==> config.mk <==
export PLATFORM = ihp-sg13g2
export DESIGN_NAME = dds_sweep_ctrl
export DESIGN_NICKNAME = d
export VERILOG_FILES = /design/src/rtl/dds_sweep_ctrl.sv
export SDC_FILE = /design/constraint.sdc
export NUM_CORES = 1
export LEC_CHECK = 0
export BUFFER_PORTS_ARGS = -buffer_cell sg13g2_buf_2
export CAP_MARGIN = 20
export CELL_PAD_IN_SITES_DETAIL_PLACEMENT = 0
export CELL_PAD_IN_SITES_GLOBAL_PLACEMENT = 1
export CORE_MARGIN = 20
export CORE_UTILIZATION = 40
export CTS_CLUSTER_DIAMETER = 120
export DETAILED_ROUTE_END_ITERATION = 10
export GPL_TIMING_DRIVEN = 0
export HOLD_SLACK_MARGIN = 0.08
export PLACE_DENSITY_LB_ADDON = 0.1
export SETUP_SLACK_MARGIN = 0.02
export SLEW_MARGIN = 40
export SYNTH_ARGS = -nofsm -noshare
export SYNTH_HDL_FRONTEND = slang
export SYNTH_SLANG_ARGS = --single-unit
==> constraint.sdc <==
create_clock -name clk -period 2.5 [get_ports clk]
set_input_delay 0.125 -clock clk [delete_from_list [all_inputs] [get_ports clk]]
set_output_delay 0.125 -clock clk [all_outputs]
set_load 0.005 [all_outputs]
==> src/rtl/dds_sweep_ctrl.sv <==
// Frequency-sweep controller for a DDS: steps the frequency word through a
// programmed ramp, dwelling a fixed number of output periods on each step.
module dds_sweep_ctrl #(
  parameter int PHASE_WIDTH = 32,
  parameter int STEP_WIDTH  = 16,
  parameter int CYC_WIDTH   = 16
) (
  input  logic                   clk,
  input  logic                   rst_n,
  input  logic                   start,
  input  logic                   abort,
  input  logic [PHASE_WIDTH-1:0] f_start,
  input  logic [PHASE_WIDTH-1:0] f_step,
  input  logic                   step_dir,
  input  logic [STEP_WIDTH-1:0]  n_steps,
  input  logic [CYC_WIDTH-1:0]   cyc_per_step,
  input  logic [PHASE_WIDTH:0]   phase_in,
  output logic [PHASE_WIDTH-1:0] frq_word,
  output logic                   busy,
  output logic                   done,
  output logic [STEP_WIDTH-1:0]  step_idx
);

  typedef enum logic [1:0] {
    S_IDLE = 2'd0,
    S_RUN  = 2'd1,
    S_DONE = 2'd2
  } state_t;

  state_t                 state_q, state_d;
  logic                   msb_q, msb_d;
  logic [PHASE_WIDTH-1:0] frq_word_q, frq_word_d;
  logic [PHASE_WIDTH-1:0] f_step_q, f_step_d;
  logic                   dir_q, dir_d;
  logic [STEP_WIDTH-1:0]  step_idx_q, step_idx_d;
  logic [STEP_WIDTH-1:0]  step_last_q, step_last_d;
  logic [CYC_WIDTH-1:0]   cyc_cnt_q, cyc_cnt_d;
  logic [CYC_WIDTH-1:0]   cyc_last_q, cyc_last_d;
  logic                   wrap;
  logic                   unused_phase;

  // Only the extension bit of the accumulator carries period information.
  assign unused_phase = ^phase_in[PHASE_WIDTH-1:0];
  assign wrap         = phase_in[PHASE_WIDTH] ^ msb_q;

  always_comb begin
    state_d     = state_q;
    msb_d       = phase_in[PHASE_WIDTH];
    frq_word_d  = frq_word_q;
    f_step_d    = f_step_q;
    dir_d       = dir_q;
    step_idx_d  = step_idx_q;
    step_last_d = step_last_q;
    cyc_cnt_d   = cyc_cnt_q;
    cyc_last_d  = cyc_last_q;

    case (state_q)
      S_IDLE: begin
        frq_word_d = '0;
        if (start && !abort) begin
          // Counts are held as last-index values; a count of 0 behaves as 1.
          f_step_d    = f_step;
          dir_d       = step_dir;
          step_last_d = (n_steps == '0) ? '0 : n_steps - STEP_WIDTH'(1);
          cyc_last_d  = (cyc_per_step == '0) ? '0 : cyc_per_step - CYC_WIDTH'(1);
          frq_word_d  = f_start;
          step_idx_d  = '0;
          cyc_cnt_d   = '0;
          state_d     = S_RUN;
        end
      end

      S_RUN: begin
        if (abort) begin
          frq_word_d = '0;
          step_idx_d = '0;
          cyc_cnt_d  = '0;
          state_d    = S_IDLE;
        end else if (wrap) begin
          if (cyc_cnt_q < cyc_last_q) begin
            cyc_cnt_d = cyc_cnt_q + CYC_WIDTH'(1);
          end else if (step_idx_q < step_last_q) begin
            cyc_cnt_d  = '0;
            step_idx_d = step_idx_q + STEP_WIDTH'(1);
            frq_word_d = dir_q ? (frq_word_q - f_step_q) : (frq_word_q + f_step_q);
          end else begin
            frq_word_d = '0;
            state_d    = S_DONE;
          end
        end
      end

      S_DONE: begin
        frq_word_d = '0;
        state_d    = S_IDLE;
      end

      default: begin
        frq_word_d = '0;
        state_d    = S_IDLE;
      end
    endcase
  end

  always_ff @(posedge clk or negedge rst_n) begin
    if (!rst_n) begin
      state_q     <= S_IDLE;
      msb_q       <= 1'b0;
      frq_word_q  <= '0;
      f_step_q    <= '0;
      dir_q       <= 1'b0;
      step_idx_q  <= '0;
      step_last_q <= '0;
      cyc_cnt_q   <= '0;
      cyc_last_q  <= '0;
    end else begin
      state_q     <= state_d;
      msb_q       <= msb_d;
      frq_word_q  <= frq_word_d;
      f_step_q    <= f_step_d;
      dir_q       <= dir_d;
      step_idx_q  <= step_idx_d;
      step_last_q <= step_last_d;
      cyc_cnt_q   <= cyc_cnt_d;
      cyc_last_q  <= cyc_last_d;
    end
  end

  assign frq_word = frq_word_q;
  assign step_idx = step_idx_q;
  assign busy     = (state_q == S_RUN);
  assign done     = (state_q == S_DONE);

endmodule

==> Word-level counts from Yosys, hierarchy flattened <==
Index checks and enable logic that the tools add are counted.
{ "word_totals": {"ff_bits": 132, "latchBits": 0, "ramBits": 0, "rom_bits": 0, "output_inout_bits": 50, "mem_count": 0} }
{ "op_classes": {"n_addsub": 6, "n_mul": 0, "n_div": 0, "n_lt_le_gt_ge": 2, "eq_ne": 8, "shift": 0, "n_mux": 26, "bitwise": 1, "n_reduce_logical": 11} }
{ "op_table": {"columns": ["op", "n"], "rows": [
  ["$mux W32", 6],
  ["$mux W16", 11],
  ["$pmux W16 S2", 2],
  ["$pmux W32 S2", 1],
  ["$add A16 B1 Y16 const B", 2],
  ["$add A32 B32 Y32", 1],
  ["$logic_not A16 Y1", 2],
  ["$lt A16 B16 Y1", 2],
  ["$sub A16 B1 Y16 const B", 2],
  ["$sub A32 B32 Y32", 1],
  ["$mux W2", 5],
  ["$reduce_and A4 Y1", 2],
  ["$ne A3 B2 Y1 const B", 2],
  ["$ne A3 B3 Y1 const B", 2],
  ["$reduce_and A5 Y1", 1],
  ["$ne A4 B2 Y1 const B", 1],
  ["$pmux W2 S2", 1],
  ["$reduce_and A2 Y1", 2],
  ["$eq A2 B1 Y1 const B", 1],
  ["$eq A2 B2 Y1 const B", 1],
  ["$logic_not A2 Y1", 1],
  ["$ne A2 B2 Y1 const B", 1],
  ["$reduce_bool A2 Y1", 1],
  ["$logic_and A1 B1 Y1", 1],
  ["2 further kinds", 2]
]} }

==> Longest topological paths before layout <==
Gate-level depths: netlist of the first run.
{ "depth": {"word_depth": 7, "ltp_mapped": 21} }

==> Worst setup path after synthesis of the first run <==
No wires, ideal clock.
{ "synth_timing": {"path_type": "register -> register", "from": "register f_step_q[1]", "to": "register frq_word_q[20] (netlist: frq_word[20])", "arrival_ns": 2.442, "required_time_ns": 2.380, "path_slack_ns": -0.062, "stages_incl_launch_ff": 21, "path_buffers": 4, "synth_period_minus_slack_ns": 2.562, "path_cell_list": "dfrbpq_1 buf_8 o21ai_1 and3_1 a22oi_1 a221oi_1 buf_4 a22oi_1 buf_2 o21ai_1 nand4_1 nand4_1 buf_4 a221oi_1 o21ai_1 a221oi_1 nand2b_2 mux2_1 nand4_1 mux2_1 nand2_2"} }
{ "synth_via": {"elab_chain_cells": 7} }
{ "synth_rtl": {"columns": ["item", "line_no", "text"], "rows": [
  ["start: declaration", "33", "logic [PHASE_WIDTH-1:0] f_step_q, f_step_d;"],
  ["start signal: assignment", "120", "f_step_q <= f_step_d;"],
  ["$add A32 B32 Y32 / $sub A32 B32 Y32 (equally long branches)", "85", "frq_word_d = dir_q ? (frq_word_q - f_step_q) : (frq_word_q + f_step_q);"],
  ["$mux W32 (*)", "85", null],
  ["$mux W32 (*)", "82", "end else if (step_idx_q < step_last_q) begin"],
  ["$mux W32 (*)", "80", "if (cyc_cnt_q < cyc_last_q) begin"],
  ["$mux W32 (*)", "79", "end else if (wrap) begin"],
  ["$mux W32 (*)", "74", "if (abort) begin"],
  ["$pmux W32 S2 (*)", "57", "case (state_q)"],
  ["end signal: assignment", "119", "frq_word_q <= frq_word_d;"],
  ["end: declaration", "32", "logic [PHASE_WIDTH-1:0] frq_word_q, frq_word_d;"]
]} }
Mark *: on every way between the ends. The rest lies on a longest branch, timed or not. The select of a mux whose other input is x is not followed.
A chain may end at the register's enable or synchronous reset.

==> Worst setup path after layout of the first run <==
{ "layout_timing": {"from": "register f_step_q[1]", "to": "register frq_word_q[2] (netlist: frq_word[2])"} }
The elaborated chain is that of the path after synthesis.

==> key figures, run 1 <==
Run status
  • Status: finished with violations
  • Violated checks: fanout limit, setup timing

Die
  • Core Region: around 44,000 um^2
  • Starting density of the core: between 40% and 50%
  • Well Taps: 0
  • # rows: 55
  • I/O pin count: around 180
  • Die height: 253.4 um
  • Die Width: 253.4 um
  • Die area: 64,200 um^2

Detailed routing
  • Via Count: 11.86k
  • Post-Route WL: 54,910 um
  • DRT iter0 DRCs: 656
  • Routed WL per cell: 27.96 um
  • Drt pass-1 iters: 5
  • Vias/cell: between 6 and 7
  • Routed Antenna Nets: 0
  • Residual DRC count: 0

Worst setup path
  • Buf/Inv on CP: 30
  • Crit-path most repeated cell: buf_1
  • Critical Path Max Stage Delay: 0.18 ns
  • Worst setup SP type: register
  • CP Max Fanout: 6
  • Slowest-stage cell, CP: dfrbpq_1
  • CP Capture Type: register
  • CP arrival: around 3.4 ns
  • Cell family with most CP delay: buffers and inverters
  • CP Class: register to register
  • Required time of the critical path: 2.74 ns

Clocking
  • CTS tree: done
  • H-tree Lvls: 5
  • CTS clock-pin slew for the worst setup and hold paths: 0.02 ns
  • Clock Path Buffers: 3
  • Clock Sinks: 132
  • Total CTS buffers: 49
  • CTS root buffer: buf_8
  • Clock latency on the worst-skew pair: 0.38 ns

Finish
  • Fin cells: 1,964
  • Cell area after layout: 26,450 um^2
  • Share of layout cells above drive strength 1: 20.62%
  • Final nets: 2,096
  • Final Core Density: 59.69%
  • Most common cell after layout, fill and taps aside: buf_1
  • Area delta synth->final: 45.23%
  • Most frequent cells in the layout: buf_1, o21ai_1, buf_2, dfrbpq_1, nand2_1
  • # fillers: 2,442
  • N_diodes: 0

Logic synthesis
  • Post-synthesis sequential area ratio: 35.51%
  • Share of Yosys cell area claimed by the top area cell type: 35.51%
  • Top post-synthesis cells by area: dfrbpq_1, o21ai_1, nand2_1, xnor2_1, nor2_1
  • Syn_nets: about 1.5k
  • Biggest area consumer among synthesized cells: dfrbpq_1
  • Post-synth cell types: 35
  • Synthesized area: ~18,000 um^2
  • Synth Area per Inst: around 13 um^2
  • #FFs+latches synth: around 130
  • YS warnings: 1
  • Synthesized instance count: about 1.4k

STA
  • Max-fanout violation count: 1
  • Clk_skew: between 0.01 and 0.015 ns
  • Min Hold Slack: between 0.2 and 0.3 ns
  • Rel. slew slack: 87.20%
  • Final Cycle Share: 125.9%
  • Final Hold Fails: 0
  • RSZ-0062 raised after global routing: yes
  • Fmax achieved: 317.7 MHz
  • Tmin final: 3.148 ns
  • Final setup fails: 19
  • Post-route setup slack: -0.6480 ns
  • Slew at the pin with the worst max-slew slack: around 0.32 ns
  • Final Slew Violations: 0

Place
  • Placed cells: between 1.5k and 2k
  • GP Congestion: 0.5170
  • Detailed Place HPWL: between 30,000 and 40,000 um
  • Placed standard-cell area: ~20,000 um^2
  • IO Port Bufs: 151

GRT
  • Largest net degree at the start of global routing: 17
  • First-pass GRT wire length: 80,960 um
  • Initial antenna violation count: 0
  • Tot GR Track Use: 10.81%
  • Global route overflow: 0
  • Vias in the first global route: around 12k

Power
  • Sw Pwr: 4.563 mW
  • Combinational share of power: between 40 and 50%
  • Pwr Total: 13.29 mW
  • Internal power: between 8 and 9 mW
  • Sw Share: approximately 34%
  • Maximum VDD drop: 9.089 mV
  • Reg power frac: between 30% and 40%
  • PD cells: a little over 500 nW/um^2
  • Clock network power share: 20.6%
  • Leakage: 1315 nW

Flow run
  • Max Cap Viol: 0

Worst hold path
  • Hold crit path type: input port to register
## cells in the mapped netlist (all sizes together)
cell type	count
nand2	134
or4	9
a21oi	72
nor2b	46
or3	7
xnor2	65
o21ai	227
nand4	20
mux2	20
nand3	31
nor3	51
inv	77
nand3b	12
dfrbpq	132
and2	27
a21o	16
a221oi	27
or2	23
xor2	23
nor2	126
nand2b	36
a22oi	49
and4	4
nor4	17
and3	10
buf	120
## worst reg2reg max path: cells and delay by family, from the launching register on
family          cells  stage delay, ns
buf+inv            30            2.13
xor+xnor            2            0.21
flops               1            0.18
compound gates      3            0.22
simple gates        3            0.28
## layer usage
metal   part of all wire [%]  GRT usage, %  routed length [um]
Metal2                    49         25.33               26990
Metal3                    45         18.15               24950
Metal4                   5.3        0.5444                2891
Metal5                  0.16             0                  87
## repair_timing
item,CTS,global route
setup endpoints to repair,67,92
endpoints found under the hold margin,100,0
resized for setup,108,156
pin swaps,60,126
setup buffers,106,100
hold buffers,109,0
## power groups by stage
stage / Sequential, mW / Clock, mW / Combinational [mW]
after floorplan: 3.95 / 0 / 3.60
after global placement: 4.04 / 0 / 4.65
after detailed placement: 4.04 / 0 / 4.85
after CTS: 4.03 / 2.76 / 5.61
after global routing: 4.09 / 2.88 / 7.09
final: 4.03 / 2.75 / 6.52
## registers in the layout, indices dropped and copies added (netlist names)
name and flops:
cyc_cnt_q 16, cyc_last_q 16, f_step_q 32, step_idx 16, msb_q 1, state_q 2
step_last_q 16, frq_word 32, dir_q 1
## per-stage QoR
stage	setup TNS [ns]	worst slack, ns
3_5_place_dp	-32.42	-1.195
3_3_place_gp	-19.23	-0.6840
6_report	-7.915	-0.6480
4_1_cts	-8.734	-0.4389
2_1_floorplan	-0.03013	-0.03013
5_1_grt	-13.10	-0.8685
## path summary, 6_finish.rpt
check,startpoint,to,slack [ns],depth (start not counted)
min in group asynchronous,rst_n,msb_q,0.40,3
setup / recovery,f_step_q[1],frq_word[2],-0.65,38
setup reg to reg,f_step_q[1],frq_word[2],-0.65,38
max in group asynchronous,rst_n,cyc_last_q[0],1.47,5
hold / removal,start,step_idx[15],0.26,5
hold reg to reg,step_last_q[11],step_last_q[11],0.28,2
## logic make-up after synthesis
| logic type | synth area share (%) |
|---|---|
| flip-flops | 35.51 |
| AND/OR/NAND/NOR | 26.68 |
| multiplexers | 1.993 |
| AO/OA/AOI/OAI | 21.11 |
| XOR/XNOR | 7.015 |
| buffers and inverters | 7.682 |
## cell type report
cell class / instances / area [um^2] / area share [%]
multi-input combinational: 1052 / 10740 / 40.61
sequential: 132 / 6468 / 24.46
timing repair buffer: 536 / 6004 / 22.70
clock buffer: 49 / 1504 / 5.687
buffer: 114 / 1281 / 4.843
inverter: 77 / 428.2 / 1.619
clock inverter: 4 / 21.77 / 0.08232
Power figures use the tool's default switching activity.
==> run 2: changes to the inputs <==
--- a/config.mk
+++ b/config.mk
@@ -15,7 +15,7 @@
 export DETAILED_ROUTE_END_ITERATION = 10
 export GPL_TIMING_DRIVEN = 0
 export HOLD_SLACK_MARGIN = 0.08
-export PLACE_DENSITY_LB_ADDON = 0.1
+export PLACE_DENSITY = 0.79
 export SETUP_SLACK_MARGIN = 0.02
 export SLEW_MARGIN = 40
 export SYNTH_ARGS = -nofsm -noshare
==> run 2 against run 1 <==
Global-route usage decreased by 0.29 points. Sequential power hardly changed. Core utilization fell by 1.3 points. Cell count fell by 1.2%. Total power shrank 2.6%. Largest cell class unchanged. Sequential cell count unchanged. The flow still finishes with violations (fanout limit, setup timing). Sequential share of layout area up 0.57 points. Routed wire length is 1.7% lower. Maximum frequency up 0.26%.
==> key figures, run 2 (synthesis gave the netlist of run 1 again) <==
Worst setup path
  • Setup crit end: frq_word[20]
  • FF-to-FF End: frq_word[20]
  • R2R setup slack: -0.64 ns
  • Critical path origin: f_step_q[0]
  • Worst setup SP type: register
  • CP arrival: 3.39 ns
  • CP Class: register to register
  • CP Max Fanout: 5
  • CP Capture Type: register
  • Reg2reg start: f_step_q[0]
  • Required time of the critical path: 2.75 ns
  • Worst Reg-to-Reg Cells: 22

Die
  • Die Width: ~250 um
  • Die area: 64,200 um^2
  • # rows: 55
  • Die height: 253.4 um
  • I/O pin count: 184
  • Well Taps: 0
  • Core Region: about 44,000 um^2
  • Starting density of the core: 41.10%

Power
  • Maximum VDD drop: 11.56 mV
  • Leakage: 1349 nW
  • PD cells: 500.8 nW/um^2

STA
  • Final Hold Fails: 0
  • Final setup fails: 17
  • Tmin final: 3.140 ns
  • Clk_skew: ~0.0075 ns
  • Rel. slew slack: 85.73%
  • RSZ-0062 raised after global routing: yes
  • Min Hold Slack: approximately 0.26 ns
  • Final Slew Violations: 0
  • Final Cycle Share: 125.6%
  • Max-fanout violation count: 1
  • Slew at the pin with the worst max-slew slack: 0.3578 ns
  • Post-route setup slack: -0.6399 ns
  • Final setup TNS: -6.568 ns
  • Fmax achieved: around 320 MHz

Place
  • Placed cells: 1,617
  • IO Port Bufs: 151
  • GP Congestion: 0.5143
  • Detailed Place HPWL: 39,190 um
  • Placed standard-cell area: 20,210 um^2

Worst hold path
  • Hold crit path type: input port to register

Detailed routing
  • DRT iter0 DRCs: 733
  • Via Count: around 12k
  • Drt pass-1 iters: 5
  • Vias/cell: 6.179
  • Residual DRC count: 0
  • Routed WL per cell: 27.82 um
  • Metal2 wire length: 27,520 um
  • Post-Route WL: 53,960 um
  • Metal4 wire length: 3122 um
  • Routed Antenna Nets: 0
  • Metal3 wire len: 23,280 um

Finish
  • N_diodes: 0
  • Share of layout cells above drive strength 1: 19.54%
  • Fin cells: around 1.9k
  • Sequential Area: ~6500 um^2
  • # fillers: 2,435
  • Cell area after layout: 25,860 um^2
  • Area delta synth->final: 41.97%
  • Area occupied by multi-input gates: 10,680 um^2
  • Most common cell after layout, fill and taps aside: buf_1
  • Most frequent cells in the layout: buf_1, o21ai_1, buf_2, dfrbpq_1, nand2_1
  • Final nets: 2,072

Clocking
  • Clock Path Buffers: 3
  • CTS root buffer: buf_8
  • H-tree Lvls: 5
  • CTS tree: done
  • Clock latency on the worst-skew pair: 0.37 ns
  • Clock Sinks: 132
  • Total CTS buffers: 49
  • CTS clock-pin slew for the worst setup and hold paths: 0.03 ns

GRT
  • Largest net degree at the start of global routing: 17
  • Vias in the first global route: 11.38k
  • Global route overflow: 0
  • First-pass GRT wire length: 78,800 um
  • Initial antenna violation count: 0
  • Tot GR Track Use: 10.52%

Run status
  • Violated checks: fanout limit, setup timing
  • Status: finished with violations

Flow run
  • Max Cap Viol: 0
-- run 2: worst min-delay path by stage --
stage                 startpoint  endpoint  slack [ns]  depth (start not counted)
floorplan           phase_in[32]     msb_q        0.16                          0
global placement    phase_in[32]     msb_q        0.26                          1
detailed placement  phase_in[32]     msb_q        0.26                          1
CTS                 phase_in[32]     msb_q        0.24                          2
global route        phase_in[32]     msb_q        0.24                          2
finish              phase_in[32]     msb_q        0.26                          2
-- run 2: per-stage QoR --
step / util [%] / worst slack [ns] / power, mW
2_1_floorplan: - / -0.03013 / 7.544
3_3_place_gp: 44.21 / -0.6337 / 8.674
3_5_place_dp: 45.61 / -1.224 / 8.903
4_1_cts: 56.14 / -0.4445 / 12.44
5_1_grt: 58.35 / -0.7531 / 13.67
6_report: 58.35 / -0.6399 / 12.95
-- run 2: what timing repair did --
action | 4_1_cts | 5_1_grt
setup endpoints to repair | 70 | 95
pin swaps | 69 | 105
gates resized for setup | 115 | 116
setup buffers | 121 | 69
hold endpoints to repair | 99 | 0
gates cloned | 0 | 0
hold buffers | 109 | 0
-- run 2: layer usage --
layer / global-route usage (%) / vias to the layer above / part of all wire [%]
Metal3: 16.65 / 456 / 43
Metal2: 26.13 / 5550 / 51
Metal5: 0 / - / 0.070
Metal4: 0.3360 / 5 / 5.8
Metal1: - / 5976 / -
-- run 2: area by class of cell --
cell class	count	area share (%)
buffer	112	4.316
clock buffer	49	5.818
clock inverter	4	0.08421
inverter	77	1.635
multi-input combinational	1052	41.31
sequential	132	25.02
timing repair buffer	514	21.82
-- run 2: where the power goes --
| part | switching [mW] | internal [mW] |
|---|---|---|
| logic | 3.35 | 2.83 |
| clock network | 0.835 | 1.90 |
| registers | 0.316 | 3.72 |
-- run 2: critical path: stages, from the launching register on --
cell	delay (ns)
dfrbpq_1	0.18
buf_8	0.08
nor4_2	0.23
buf_1	0.13
and2_1	0.10
buf_8	0.08
a21oi_2	0.06
xnor2_1	0.11
buf_2	0.13
a221oi_1	0.08
buf_2	0.12
buf_2	0.08
nand4_1	0.05
nand4_1	0.11
buf_4	0.11
a221oi_1	0.19
o21ai_1	0.17
a221oi_1	0.21
nand2b_2	0.18
mux2_1	0.11
nand4_1	0.27
mux2_1	0.21
nand2_2	0.04
==> run 3: changes to the inputs <==
--- a/config.mk
+++ b/config.mk
@@ -11,6 +11,7 @@
 export CELL_PAD_IN_SITES_GLOBAL_PLACEMENT = 1
 export CORE_MARGIN = 20
 export CORE_UTILIZATION = 40
+export CTS_BUF_LIST = sg13g2_buf_16
 export CTS_CLUSTER_DIAMETER = 120
 export DETAILED_ROUTE_END_ITERATION = 10
 export GPL_TIMING_DRIVEN = 0
==> run 3 against run 2 <==
The flow still finishes with violations (fanout limit, setup timing). Maximum frequency grew 0.11%. Routed wire length fell by 0.61%. Non-clock buffer count decreased by 22. Sequential share of layout area down 0.40 points. First-iteration DRC count up 9.0%. Critical path depth fell by 1. Register-to-register slack about the same. Sequential power barely moved. Largest power group unchanged.
==> key figures, run 3 (synthesis gave the netlist of run 1 again) <==
Flow run
  • Max Cap Viol: 0

Clocking
  • Clock latency on the worst-skew pair: just under 0.3 ns
  • Clock Sinks: 132
  • Total CTS buffers: 49
  • CTS tree: done
  • CTS clock-pin slew for the worst setup and hold paths: 0.02 ns
  • H-tree Lvls: 5
  • CTS root buffer: buf_16
  • Clock Path Buffers: 3

Detailed routing
  • Routed Antenna Nets: 0
  • Via Count: 11.87k
  • Drt pass-1 iters: 5
  • DRT iter0 DRCs: around 800
  • Routed WL per cell: 27.96 um
  • Post-Route WL: 53,630 um
  • Residual DRC count: 0
  • Vias/cell: 6.188

Die
  • Die area: 64,200 um^2
  • Well Taps: 0
  • Die height: 253.4 um
  • # rows: 55
  • I/O pin count: approximately 180
  • Starting density of the core: 41.10%
  • Die Width: roughly 250 um
  • Core Region: 44,310 um^2

Power
  • Internal power: 9.401 mW
  • PD cells: ~540 nW/um^2
  • Clock network power share: 27.3%
  • Reg power frac: 28.7%
  • Sw Pwr: 4.682 mW
  • Sw Share: 33.24%
  • Maximum VDD drop: 10.99 mV
  • Leakage: around 1300 nW
  • Combinational share of power: 44.0%

Finish
  • N_diodes: 0
  • Final Core Density: between 50% and 60%
  • Most frequent cells in the layout: buf_1, o21ai_1, buf_2, dfrbpq_1, nand2_1
  • Share of layout cells above drive strength 1: 19.81%
  • Final nets: 2,050
  • Area delta synth->final: 44.33%
  • Area occupied by multi-input gates: between 10,000 and 15,000 um^2
  • Most common cell after layout, fill and taps aside: buf_1
  • Sequential Area: approximately 6500 um^2
  • # fillers: 2,381

Worst setup path
  • Required time of the critical path: 2.67 ns
  • CP Max Fanout: 6
  • CP Class: register to register
  • CP Capture Type: register
  • CP arrival: 3.30 ns
  • Worst setup SP type: register

STA
  • Max-fanout violation count: 1
  • Final Slew Violations: 0
  • Final setup fails: 18
  • RSZ-0062 raised after global routing: yes
  • Final setup TNS: -6.484 ns
  • Final Hold Fails: 0
  • Clk_skew: 0.006561 ns
  • Tmin final: between 3 and 4 ns
  • Post-route setup slack: -0.6363 ns
  • Final Cycle Share: 125.5%
  • Rel. slew slack: ~86%
  • Slew at the pin with the worst max-slew slack: about 0.35 ns
  • Fmax achieved: 318.8 MHz

Worst hold path
  • Hold crit path type: input port to register

GRT
  • Tot GR Track Use: a little over a tenth
  • Largest net degree at the start of global routing: 17
  • Global route overflow: 0
  • Vias in the first global route: 11.30k
  • First-pass GRT wire length: 78,290 um
  • Initial antenna violation count: 0

Run status
  • Status: finished with violations
  • Violated checks: fanout limit, setup timing

Place
  • Detailed Place HPWL: about 40,000 um
  • GP Congestion: 0.5143
  • IO Port Bufs: between 150 and 200
==> run 3: per-stage QoR <==
stage | cells | worst slack [ns] | hold WS [ns] | cell area (um^2) | power, mW
after floorplan | 1381 | -0.03013 | 0.1572 | 18220 | 7.544
after global placement | 1532 | -0.6337 | 0.2597 | 19590 | 8.674
after detailed placement | 1617 | -1.224 | 0.2601 | 20210 | 8.903
after CTS | 1860 | -0.4495 | 0.08252 | 25190 | 13.50
after global routing | 1918 | -0.8045 | 0.09095 | 26280 | 14.80
final | 1918 | -0.6363 | 0.1111 | 26280 | 14.08
==> run 3: layout make-up <==
| type | count | area share, % |
|---|---|---|
| buffer | 111 | 4.549 |
| timing repair buffer | 493 | 20.07 |
| clock inverter | 4 | 0.08284 |
| multi-input combinational | 1052 | 40.61 |
| sequential | 132 | 24.62 |
| inverter | 77 | 1.608 |
| clock buffer | 49 | 8.456 |
==> run 3: worst paths after layout <==
kind | cells past startpoint | slack [ns] | start | endpoint
worst max-delay path | 21 | -0.64 | f_step_q[2] | frq_word[20]
worst min-delay path | 4 | 0.11 | n_steps[12] | step_last_q[12]
worst max register to register | 21 | -0.64 | f_step_q[2] | frq_word[20]
worst min register to register | 2 | 0.28 | step_last_q[3] | step_last_q[3]
max in group asynchronous | 5 | 1.39 | rst_n | frq_word[20]
min in group asynchronous | 3 | 0.46 | rst_n | state_q[1]
==> run 3: routing by layer <==
metal | global-route usage, % | wire, um
Metal4 | 0.4435 | 3111
Metal5 | 0 | 6
Metal2 | 25.78 | 27130
Metal3 | 16.62 | 23390
==> run 3: critical path, stage by stage (launching register included) <==
cell and delay [ns]:
dfrbpq_1 0.19, buf_8 0.09, nor4_2 0.22, buf_1 0.13, and2_1 0.10, buf_8 0.08, a21oi_2 0.06, xnor2_1 0.17
buf_1 0.12, a221oi_1 0.07, buf_2 0.12, nand4_1 0.06, nand4_1 0.15, buf_4 0.12, a221oi_1 0.19, o21ai_1 0.15
a221oi_1 0.21, nand2b_2 0.18, mux2_1 0.11, nand4_1 0.25, mux2_1 0.21, nand2_2 0.04
==> run 3: what timing repair did <==
| action | CTS | global route |
|---|---|---|
| hold buffers | 87 | 1 |
| gates resized for setup | 115 | 117 |
| endpoints found under the setup margin | 70 | 85 |
| cloned | 0 | 0 |
| pin swaps | 65 | 107 |
| hold endpoints to repair | 83 | 1 |
| setup buffers | 114 | 78 |
==> run 3: power groups by stage <==
| stage | sequential [mW] | combinational [mW] | clock (mW) |
|---|---|---|---|
| 6_report | 4.04 | 6.20 | 3.84 |
| 3_3_place_gp | 4.03 | 4.64 | 0 |
| 3_5_place_dp | 4.03 | 4.87 | 0 |
| 2_1_floorplan | 3.95 | 3.60 | 0 |
| 4_1_cts | 4.03 | 5.61 | 3.85 |
| 5_1_grt | 4.09 | 6.76 | 3.96 |
